File: src/rtl/vga_pkg.sv
// Shared VGA timing constants (640x480@60 defaults), counter width and sync polarity.
// Also holds the window-compare helper used for the sync pulses.
package vga_pkg;

  localparam int CNT_W = 11;

  localparam int H_VISIBLE_DEF = 640;
  localparam int H_FP_DEF      = 16;
  localparam int H_SYNC_DEF    = 96;
  localparam int H_BP_DEF      = 48;
  localparam int H_TOTAL_DEF   = H_VISIBLE_DEF + H_FP_DEF + H_SYNC_DEF + H_BP_DEF;

  localparam int V_VISIBLE_DEF = 480;
  localparam int V_FP_DEF      = 10;
  localparam int V_SYNC_DEF    = 2;
  localparam int V_BP_DEF      = 33;
  localparam int V_TOTAL_DEF   = V_VISIBLE_DEF + V_FP_DEF + V_SYNC_DEF + V_BP_DEF;

  localparam logic SYNC_ACTIVE = 1'b0;

  // Inclusive window test on unsigned counter values.
  function automatic logic in_window(input logic [CNT_W-1:0] v,
                                     input logic [CNT_W-1:0] lo,
                                     input logic [CNT_W-1:0] hi);
    return (v >= lo) && (v <= hi);
  endfunction

endpackage

File: src/rtl/mod_counter.sv
// Modulo-MOD up counter with enable; wrap flags the enabled step from MOD-1 back to 0.
module mod_counter
  import vga_pkg::*;
#(
  parameter int MOD = 2
) (
  input  logic             clk,
  input  logic             rst_n,
  input  logic             en,
  output logic [CNT_W-1:0] value,
  output logic             wrap
);

  localparam logic [CNT_W-1:0] LAST = CNT_W'(MOD - 1);

  logic [CNT_W-1:0] value_q;
  logic [CNT_W-1:0] value_d;

  // Next count: wrap at the terminal value, otherwise step when enabled.
  always_comb begin
    value_d = value_q;
    wrap    = en && (value_q == LAST);
    if (wrap) begin
      value_d = '0;
    end else if (en) begin
      value_d = value_q + 11'd1;
    end else begin
      value_d = value_q;
    end
  end

  // Count register with synchronous active-low reset.
  always_ff @(posedge clk) begin
    if (!rst_n) begin
      value_q <= '0;
    end else begin
      value_q <= value_d;
    end
  end

  assign value = value_q;

endmodule

File: src/rtl/vga_sync.sv
// VGA timing generator: pixel-clock divider, horizontal/vertical scan counters and
// registered sync / video_on / frame_start outputs aligned with the counters.
module vga_sync
  import vga_pkg::*;
#(
  parameter int H_VISIBLE = H_VISIBLE_DEF,
  parameter int H_FP      = H_FP_DEF,
  parameter int H_SYNC    = H_SYNC_DEF,
  parameter int H_BP      = H_BP_DEF,
  parameter int V_VISIBLE = V_VISIBLE_DEF,
  parameter int V_FP      = V_FP_DEF,
  parameter int V_SYNC    = V_SYNC_DEF,
  parameter int V_BP      = V_BP_DEF,
  parameter int CLK_DIV   = 2
) (
  input  logic             clk,
  input  logic             rst_n,
  output logic [CNT_W-1:0] pixel_col,
  output logic [CNT_W-1:0] pixel_row,
  output logic             video_on,
  output logic             hsync,
  output logic             vsync,
  output logic             pix_tick,
  output logic             frame_start
);

  localparam int H_TOTAL = H_VISIBLE + H_FP + H_SYNC + H_BP;
  localparam int V_TOTAL = V_VISIBLE + V_FP + V_SYNC + V_BP;

  localparam logic [CNT_W-1:0] H_VIS    = CNT_W'(H_VISIBLE);
  localparam logic [CNT_W-1:0] V_VIS    = CNT_W'(V_VISIBLE);
  localparam logic [CNT_W-1:0] HS_FIRST = CNT_W'(H_VISIBLE + H_FP);
  localparam logic [CNT_W-1:0] HS_LAST  = CNT_W'(H_VISIBLE + H_FP + H_SYNC - 1);
  localparam logic [CNT_W-1:0] VS_FIRST = CNT_W'(V_VISIBLE + V_FP);
  localparam logic [CNT_W-1:0] VS_LAST  = CNT_W'(V_VISIBLE + V_FP + V_SYNC - 1);
  localparam logic [CNT_W-1:0] DIV_LAST = CNT_W'(CLK_DIV - 1);

  logic [CNT_W-1:0] div_value;
  logic             div_wrap;
  logic [CNT_W-1:0] col;
  logic             h_wrap;
  logic [CNT_W-1:0] row;
  logic             v_wrap;

  logic [CNT_W-1:0] col_nxt;
  logic [CNT_W-1:0] row_nxt;

  logic hsync_d, hsync_q;
  logic vsync_d, vsync_q;
  logic video_on_d, video_on_q;
  logic frame_start_d, frame_start_q;
  logic started_q;

  mod_counter #(.MOD(CLK_DIV)) u_div (
    .clk   (clk),
    .rst_n (rst_n),
    .en    (1'b1),
    .value (div_value),
    .wrap  (div_wrap)
  );

  mod_counter #(.MOD(H_TOTAL)) u_hcnt (
    .clk   (clk),
    .rst_n (rst_n),
    .en    (div_wrap),
    .value (col),
    .wrap  (h_wrap)
  );

  mod_counter #(.MOD(V_TOTAL)) u_vcnt (
    .clk   (clk),
    .rst_n (rst_n),
    .en    (h_wrap),
    .value (row),
    .wrap  (v_wrap)
  );

  assign pix_tick = (div_value == DIV_LAST);

  // Decode outputs from the counter values the next edge will load, so they switch with them.
  always_comb begin
    col_nxt = col;
    row_nxt = row;
    if (h_wrap) begin
      col_nxt = '0;
    end else if (pix_tick) begin
      col_nxt = col + 11'd1;
    end else begin
      col_nxt = col;
    end
    if (v_wrap) begin
      row_nxt = '0;
    end else if (h_wrap) begin
      row_nxt = row + 11'd1;
    end else begin
      row_nxt = row;
    end
    hsync_d       = in_window(col_nxt, HS_FIRST, HS_LAST) ? SYNC_ACTIVE : ~SYNC_ACTIVE;
    vsync_d       = in_window(row_nxt, VS_FIRST, VS_LAST) ? SYNC_ACTIVE : ~SYNC_ACTIVE;
    video_on_d    = (col_nxt < H_VIS) && (row_nxt < V_VIS);
    // First edge out of reset starts a frame just like a vertical wrap.
    frame_start_d = !started_q || v_wrap;
  end

  // Output registers; reset forces sync inactive and aborts the frame.
  always_ff @(posedge clk) begin
    if (!rst_n) begin
      hsync_q       <= ~SYNC_ACTIVE;
      vsync_q       <= ~SYNC_ACTIVE;
      video_on_q    <= 1'b0;
      frame_start_q <= 1'b0;
      started_q     <= 1'b0;
    end else begin
      hsync_q       <= hsync_d;
      vsync_q       <= vsync_d;
      video_on_q    <= video_on_d;
      frame_start_q <= frame_start_d;
      started_q     <= 1'b1;
    end
  end

  assign pixel_col   = col;
  assign pixel_row   = row;
  assign hsync       = hsync_q;
  assign vsync       = vsync_q;
  assign video_on    = video_on_q;
  assign frame_start = frame_start_q;

endmodule

File: config.mk
export PLATFORM = ihp-sg13g2
export DESIGN_NAME = vga_sync
export DESIGN_NICKNAME = d
export VERILOG_FILES = /design/src/rtl/vga_pkg.sv /design/src/rtl/mod_counter.sv /design/src/rtl/vga_sync.sv
export SDC_FILE = /design/constraint.sdc
export NUM_CORES = 1
export LEC_CHECK = 0
export BUFFER_PORTS_ARGS = -buffer_cell sg13g2_buf_2
export CAP_MARGIN = 20
export CORE_MARGIN = 25
export CORE_UTILIZATION = 59
export CTS_BUF_LIST = sg13g2_buf_4 sg13g2_buf_8
export DETAILED_ROUTE_END_ITERATION = 8
export PLACE_DENSITY = 0.87
export SETUP_SLACK_MARGIN = 0.4
export SYNTH_ARGS = -nofsm -noshare
export SYNTH_HDL_FRONTEND = slang
export SYNTH_HIERARCHICAL = 1
export SYNTH_SLANG_ARGS = --single-unit
File: constraint.sdc
create_clock -name clk -period 2.25 [get_ports clk]
set_input_delay 0.225 -clock clk [delete_from_list [all_inputs] [get_ports clk]]
set_output_delay 0.225 -clock clk [all_outputs]
set_load 0.02 [all_outputs]
# Word-level counts from Yosys, hierarchy flattened
# Cells that the tools add are included.
# totals
out_inout_bits	27
word_cells	36
ff_bits	38
inputBits	2
# op_classes
bitwise_logic	1
eq_ne	3
magnitude_cmp	6
mux	7
reduce_logical	8
add_sub_neg	3
# op_table
op	n
$mux 11	4
$add 11x1->11 const B	3
$eq 11x10->1 const B	2
$eq 11x1->1 const B	1
$ge 11x10->1 const B	1
$ge 11x9->1 const B	1
$le 11x10->1 const B	1
$le 11x9->1 const B	1
$lt 11x10->1 const B	1
$lt 11x9->1 const B	1
$logic_and 1x1->1	5
$mux 1	3
$reduce_or 2->1	1
$logic_not 1->1	1
$logic_or 1x1->1	1
$not 1->1	1

# Depth between registers and ports, before layout
# Gate-level depths: netlist of run 1.
# logic_depth
ltp_word	7
ltp_mapped	13
mapped_depth_nobuf	13

# Cells and area by module
# Netlist of run 1, hierarchy kept.
# modules_own_cells
module	area_per_inst_um2	cells_per_inst	instances	seq_area_each_um2
mod_counter at u_vcnt	1034.2	61	1	538.9
mod_counter at u_div	997.9	56	1	538.9
mod_counter at u_hcnt	974.3	55	1	538.9
vga_sync	772.9	58	1	244.9

# Least setup slack after synthesis of run 1
# No wires, ideal clock.
# synth_timing
path_type	register to register
from	register u_div.value_q[1], in the netlist u_div/value[1]
to	register video_on_q, in the netlist video_on
slack_ns	0.241
t_required_ns	2.112
setup_time_ns	0.138
stages_incl_launch_ff	12
period_less_slack_ns	2.009
arrival_ns	1.871
n_path_buf	0
cell_sequence	dfrbpq_1 nor4_1 nand2_1 nor2_1 and4_1 nand3_1 nor2_1 nand2_1 nor4_1 a221oi_1 or3_1 a221oi_1
# synth_via
elab_chain_cells	6
word_cells_on_any_way	10
cone_classes	order compare: 2; eq/ne: 1; mux: 4; reduce/logical: 3
# synth_lines
item	line	source
start: declaration	mod_counter.sv:16	logic [CNT_W-1:0] value_q;
start signal: assignment	mod_counter.sv:37	value_q <= value_d;
$eq 11x1->1 *	mod_counter.sv:22	wrap = en && (value_q == LAST);
named net div_wrap	vga_sync.sv:39	logic div_wrap;
$logic_and 1x1->1 *	mod_counter.sv:22	
named net h_wrap	vga_sync.sv:41	logic h_wrap;
$mux 11 / $logic_and 1x1->1 (equally long branches)	-	
$mux 11	vga_sync.sv:91	if (v_wrap) begin
$lt 11x9->1	vga_sync.sv:100	video_on_d = (col_nxt < H_VIS) && (row_nxt < V_VIS);
$logic_and 1x1->1 *	vga_sync.sv:100	
end signal: assignment	vga_sync.sv:116	video_on_q <= video_on_d;
end: declaration	vga_sync.sv:50	logic video_on_d, video_on_q;
# The timed path passes the listed nets; every way through them passes the cells marked *.
# A chain may end at the register's enable or synchronous reset.

# Final worst setup path of run 1
# layout_timing
from	register u_div.value_q[1], in the netlist u_div/value[1]
to	register video_on_q, in the netlist video_on
# layout_via
elab_chain_cells	6
word_cells_on_any_way	10
cone_classes	order compare: 2; eq/ne: 1; mux: 4; reduce/logical: 3
# layout_lines
item	line	source
$eq 11x1->1	mod_counter.sv:22	
named net div_wrap	vga_sync.sv:39	
$logic_and 1x1->1	mod_counter.sv:22	
named net h_wrap	vga_sync.sv:41	
$logic_and 1x1->1	mod_counter.sv:22	
named net v_wrap	vga_sync.sv:43	logic v_wrap;
$mux 11	vga_sync.sv:91	
$lt 11x9->1	vga_sync.sv:100	
$logic_and 1x1->1	vga_sync.sv:100	
# The timed path passes the listed nets, and every way through them passes these cells.

==> results.yml, run 1 <==
finish:
  fin_util_pct: 78.33
  fin_nets: 333
  syn_to_final_growth_pct: 24.10
  num_antenna_cells: 0
  fill_cells: 239
  layout-drive-gt1-share_pct: 18.43
  layoutNonFillerInstCount: 331
detailed_routing:
  firstDrtPassIters: 4
  vias_per_cell: 5.526
  avgRoutedWirePerCell_um: 21.83
  vias: 1829
  drt_drc_violations_left: 0
  drt_iter0_drc: 133
  wirelength_um: 7227
  ant_nets: 0
clocking:
  cts_hold_buf: 0
  cts_tree: "built"
  clock-root-buffer: "buf_4"
  htree_levels: 3
  clockBufferDepth: 2
  clock_latency_ns: 0.23
  cts_buffers: 9
  clkTransAtPathRegs_ns: 0.04
  clkSinkCount: 38
global_routing:
  first_global_vias: 1779
  gr-total-overflow: 0
  grt_usage_pct: 5.741
  grt_busiest_layer: "Metal2"
  grtUsagemetal2_pct: 15.69
  grt_pass1_wl_um: 11050
  grt_use_metal3_pct: 8.149
  grtUsagemetal4_pct: 0
  antenna_found_initial: 0
  grt_max_degree: 9
sta:
  drv_slew: 0
  setup_ws_ns: 0.4569
  drv_fanout: 0
  rsz0062_at_grt: "true"
  finalHoldViolations: 0
  post-route-min-period_ns: 1.793
  tightest_slew_ns: 0.4219
  finalCritPeriodShare_pct: 79.69
  max_freq_mhz: 557.7
  finalClockSkew_ns: 0.004399
  slew_headroom_pct: 83.17
  setup_tns_ns: 0
  finalSetupViolations: 0
synth:
  syn_inst: 230
  synth_area_um2: 3779
  synthDistinctLibCells: 27
  synth_top_cell_by_area: "dfrbpq_1"
  synth.avg_cell_area_um2: 16.43
  yosysWarningCount: 6
  ys_seq_area_share_pct: 49.26
  synth_seq_cells: 38
  yosys-top-cells-area: "dfrbpq_1 49%, xnor2_1 8.8%, nor2_1 7.3%"
  synth_top_flop_cell: "dfrbpq_1"
  post-synth-top-area-fraction_pct: 49.26
worst_setup_path:
  r2r_cells: 13
  crit_path_start: "u_div/value[1]$_SDFFE_PP0P_"
  cp.required_ns: 2.34
  r2r-start: "u_div/value[1]$_SDFFE_PP0P_"
  crit_path_max_fanout: 6
  crit_end: "video_on$_SDFF_PN0_"
  crit_type: "reg2reg"
  end_kind: "register"
  crit_arrival_ns: 1.88
  r2r_end: "video_on$_SDFF_PN0_"
  startpoint_type: "register"
  r2r_slack_ns: 0.46
power_and_ir_drop:
  power_mw: 1.265
  powerDensity_nw_per_um2: 269.8
  leakagePower_nw: 105.5
  vdd_drop_max_mv: 2.220
floorplanning:
  io_pins: 29
  rows: 20
  fp.dieArea_um2: 16910
  die_h_um: 130.0
  core_area_um2: 5988
  initial_core_util_pct: 63.12
  die_w_um: 130.0
  taps: 0
placement:
  pre_cts_ws_ns: 0.2847
  numPortBuffers: 28
  place_inst: 299
  gp_congestion: 0.5156
  dp_hpwl_um: 4822
outcome:
  status: "complete, no violations"
job:
  cap_violations: 0
hold_path:
  hold_path.class: "in2reg"
==> per-layer routing <==
layer   part of all wire [%]  routed length (um)
Metal5                     0                   0
Metal3                    39                2832
Metal4                   2.8                 204
Metal2                    58                4190
==> final cells by class <==
class | instances | area, um^2 | area share [%]
multi-input combinational | 169 | 1820 | 38.80
timing repair buffer | 55 | 460.9 | 9.826
sequential | 38 | 1874 | 39.96
tie | 43 | 312.1 | 6.654
clock buffer | 9 | 130.6 | 2.785
clock inverter | 2 | 10.89 | 0.2321
inverter | 15 | 81.65 | 1.741
==> flip-flops by register name, summed over array words and instances (netlist names) <==
register      flops
hsync             1
vsync             1
u_hcnt/value     11
started_q         1
u_div/value      11
video_on          1
u_vcnt/value     11
frame_start       1
==> how the worst min path moves through the flow <==
stage	start	to	cells after the start
after detailed placement	started_q$_DFF_P_	frame_start$_SDFF_PN0_	1
after CTS	rst_n	started_q$_DFF_P_	1
after floorplan	started_q$_DFF_P_	frame_start$_SDFF_PN0_	1
final	rst_n	started_q$_DFF_P_	1
after global routing	rst_n	started_q$_DFF_P_	1
after global placement	started_q$_DFF_P_	frame_start$_SDFF_PN0_	1
==> cell families after synthesis <==
family	synth area share, %
AOI/OAI and AO/OA	3.985
and+or+nand+nor	29.67
other	0.7681
DFF	49.26
xor gates and xnor gates	13.06
buffers and inverters	3.265
==> stage by stage <==
stage                     hold slack (ns)  area (um^2)
after floorplan                    0.2382         4073
after global placement             0.2528         4329
after detailed placement           0.2611         4329
after CTS                          0.1243         4534
after global routing               0.1131         4690
final                              0.1369         4690
==> cell usage in the layout, fill, tap and decap left out, drive strengths merged, types with 2 or more instances in the layout <==
master,instances
xor2,11
nor4,15
nand4,16
buf,64
or2,2
a21oi,5
tiehi,43
or3,4
nand2,15
o21ai,7
inv,17
dfrbpq,38
and2,6
a221oi,2
nand3,10
xnor2,23
nor2,38
and4,2
nor3,9
==> synthesized netlist by cell type (2+ instances only) <==
library cell	n
dfrbpq_1	38
and2_1	6
nand3_1	10
o21ai_1	7
a221oi_1	2
inv_1	15
xnor2_1	23
or3_1	4
and4_1	2
buf_2	3
xor2_1	11
nor4_2	3
nand4_1	16
nor2_1	38
nor3_1	8
tiehi	4
a21oi_1	5
nor4_1	12
nand2_1	15
==> timing repair <==
item | in CTS | in global routing
setup endpoints to repair | 10 | 12
pin swaps | 4 | 9
setup buffers | 7 | 14
gates resized for setup | 1 | 13
==> critical path: stages (launching register included) <==
cell	delay (ns)
dfrbpq_2	0.23
nor4_2	0.17
nand2_2	0.09
nor2_2	0.06
and4_1	0.15
nand3_1	0.13
nor2_2	0.12
nand4_1	0.19
nor2_2	0.09
inv_1	0.07
nand4_1	0.08
a21oi_1	0.06
or3_1	0.14
a221oi_1	0.07
==> power breakdown <==
group          internal, mW  total, mW  switching (mW)
clock network         0.149      0.298           0.149
registers             0.916      0.922         0.00600
logic                0.0140     0.0450          0.0310
No activity file was read; power rests on OpenSTA's default activity.
==> inputs of run 2 (changes only) <==
ABC_AREA = 1   (was unset)
CORE_UTILIZATION = 54   (was 59)
PLACE_DENSITY = 0.83   (was 0.87)
clock period = 1.5 ns   (was 2.25 ns; I/O delays follow)
==> results.yml, run 2 <==
outcome:
  status: "complete, but fails checks"
  failed_checks: "negative setup slack"
worst_setup_path:
  end_kind: "register"
  crit_type: "reg2reg"
  crit_path_max_fanout: 3
  critical_path_buf_inv_count: 3
  path_common_cell: "nand2_2"
  cp_slowest_cell: "dfrbpq_2"
  critPathTopFamily: "simple AND/OR/NAND/NOR gates"
  crit_arrival_ns: 2.09
  slowest_delay_ns: 0.19
  startpoint_type: "register"
  cp.required_ns: 1.61
  path_cells: "inv_1 -> nand4_1 -> nor4_2 -> nand2_2 -> nor3_2 -> nand3_1 -> nor3_2 -> nand3_1 -> nor2_2 -> and2_1 -> buf_2 -> nand2_2 -> nand2_2 -> nand3_1 -> inv_1 -> nor3_2 -> nand2_2 -> nor2_2"
sta:
  setup_tns_ns: -6.674
  drv_fanout: 0
  post-route-min-period_ns: 1.984
  drv_slew: 0
  setup_ws_ns: -0.4837
  finalHoldViolations: 0
  rsz0062_at_grt: "true"
  hold_ws_ns: 0.06850
  max_freq_mhz: 504.1
  tightest_slew_ns: 0.1786
  finalClockSkew_ns: 0.009051
  finalSetupViolations: 20
  slew_headroom_pct: 92.88
  finalCritPeriodShare_pct: 132.2
clocking:
  cts_tree: "built"
  cts_buffers: 9
  clockBufferDepth: 2
  clock-root-buffer: "buf_4"
  cts_hold_buf: 0
  htree_levels: 3
  clock_latency_ns: 0.23
  clkTransAtPathRegs_ns: 0.04
  clkSinkCount: 38
power_and_ir_drop:
  vdd_drop_max_mv: 6.268
  p_comb_share_pct: 5.3
  clkPwrFrac_pct: 24.2
  netSwitchingFraction_pct: 15.69
  leakagePower_nw: 120.5
  seqPwrFrac_pct: 70.5
  p_sw_uw: 306.1
  p_int_mw: 1.645
  power_mw: 1.951
  powerDensity_nw_per_um2: 330.0
synth:
  synth_top_flop_cell: "dfrbpq_1"
  synth_top_cell_by_area: "dfrbpq_1"
  syn_inst: 300
  yosys-top-cells-area: "dfrbpq_1 46%, nor2_1 8.0%, nor3_1 7.4%"
  synthDistinctLibCells: 26
  synth_area_um2: 4061
  synth.avg_cell_area_um2: 13.54
  ys_seq_area_share_pct: 45.84
  synth_seq_cells: 38
  yosysWarningCount: 6
  netlist_top_cells_count: "50 x inv_1, 45 x nor2_1, 38 x dfrbpq_1"
  synth_most_common_cell: "inv_1"
  post-synth-top-area-fraction_pct: 45.84
floorplanning:
  initial_core_util_pct: 56.83
  io_pins: 29
  die_w_um: 136.7
  rows: 22
  taps: 0
  fp.dieArea_um2: 18690
  die_h_um: 136.7
  core_area_um2: 7145
global_routing:
  grt_usage_pct: 6.356
  grt_pass1_wl_um: 13440
  gr-total-overflow: 0
  grt_max_degree: 9
  first_global_vias: 2323
  antenna_found_initial: 0
detailed_routing:
  drt_drc_violations_left: 0
  avgRoutedWirePerCell_um: 19.74
  vias_per_cell: 5.446
  firstDrtPassIters: 4
  vias: 2576
  ant_nets: 0
  drt_iter0_drc: 235
  wirelength_um: 9337
finish:
  layout_common_cells: "67 x buf_1, 46 x buf_2, 44 x inv_1"
  syn_to_final_growth_pct: 45.58
  layoutNonFillerInstCount: 473
  final_common_cell: "buf_1"
  num_antenna_cells: 0
  fin_nets: 470
  layout-drive-gt1-share_pct: 35.10
job:
  cap_violations: 0
placement:
  numPortBuffers: 28
  pre_cts_ws_ns: -0.3840
  place_inst: 421
  dp_hpwl_um: 5902
  gp_congestion: 0.4928
hold_path:
  hold_path.class: "in2reg"
run 2: cell count changes in the layout (fill, tap and decap cells not counted), sizes merged, moves of 10 or more:
cell | previous run | this run
inv | 17 | 62
nor3 | 9 | 38
nor2 | 38 | 53
buf | 64 | 128
nand2 | 15 | 42
xor2 | 11 | 0
xnor2 | 23 | 2
nor4 | 15 | 5
run 2: logic make-up after synthesis:
group	Yosys count	share of synthesized area, %
other cells	4	0.7149
flops	38	45.84
compound gates	16	3.709
simple gates	185	41.24
xor+xnor	2	0.7149
buf+inv	55	7.775
run 2: layer usage:
| metal | GRT usage, % | part of all wire, % | up-vias | wire length (um) |
|---|---|---|---|---|
| Metal1 | - | - | 1292 | - |
| Metal2 | 17.28 | 53 | 1136 | 4967 |
| Metal3 | 9.117 | 37 | 145 | 3476 |
| Metal4 | 0 | 9.4 | 3 | 879 |
| Metal5 | 0 | 0.15 | - | 14 |
run 2: path summary, 6_finish.rpt:
kind	from	endpoint	slack (ns)	cells past startpoint
worst min-delay path	rst_n	started_q$_DFF_P_	0.07	1
worst max register to register	u_div/value[4]$_SDFFE_PP0P_	video_on$_SDFF_PN0_	-0.48	18
worst min register to register	started_q$_DFF_P_	frame_start$_SDFF_PN0_	0.26	1
worst max-delay path	u_div/value[4]$_SDFFE_PP0P_	video_on$_SDFF_PN0_	-0.48	18
run 2: power groups by stage:
stage | logic (mW) | registers (mW) | clock network [mW]
final | 0.104 | 1.38 | 0.471
after detailed placement | 0.0767 | 1.39 | 0
after CTS | 0.0908 | 1.38 | 0.483
after global routing | 0.113 | 1.37 | 0.526
after floorplan | 0.0433 | 1.40 | 0
after global placement | 0.0757 | 1.39 | 0
run 2: cell type report:
type / count / area (um^2)
fillers: 268 / 1234
tie cells: 42 / 304.8
clock inverters: 7 / 38.10
flip-flops and latches: 38 / 1871
repair buffers: 119 / 1045
inverters: 55 / 361.1
multi-input cells: 203 / 2161
clock buffers: 9 / 130.6
run 2: worst reg2reg max path, stage delays in order (launching register included):
cell	delay (ns)
dfrbpq_2	0.19
inv_1	0.07
nand4_1	0.12
nor4_2	0.17
nand2_2	0.10
nor3_2	0.11
nand3_1	0.17
nor3_2	0.16
nand3_1	0.14
nor2_2	0.09
and2_1	0.11
buf_2	0.09
nand2_2	0.05
nand2_2	0.04
nand3_1	0.10
inv_1	0.06
nor3_2	0.05
nand2_2	0.04
nor2_2	0.03
run 2: what timing repair did:
item                       4_1_cts  5_1_grt
gates resized for setup         37       41
setup buffers                   22       14
pin swaps                       33       23
setup endpoints to repair       30       38
cloned                           0        0
run 2: per-stage QoR:
| stage | utilization [%] | cell area, um^2 |
|---|---|---|
| after floorplan | - | 4409 |
| after global placement | 71.33 | 5097 |
| after detailed placement | 71.33 | 5097 |
| after CTS | 78.67 | 5621 |
| after global routing | 82.73 | 5911 |
| final | 82.73 | 5911 |
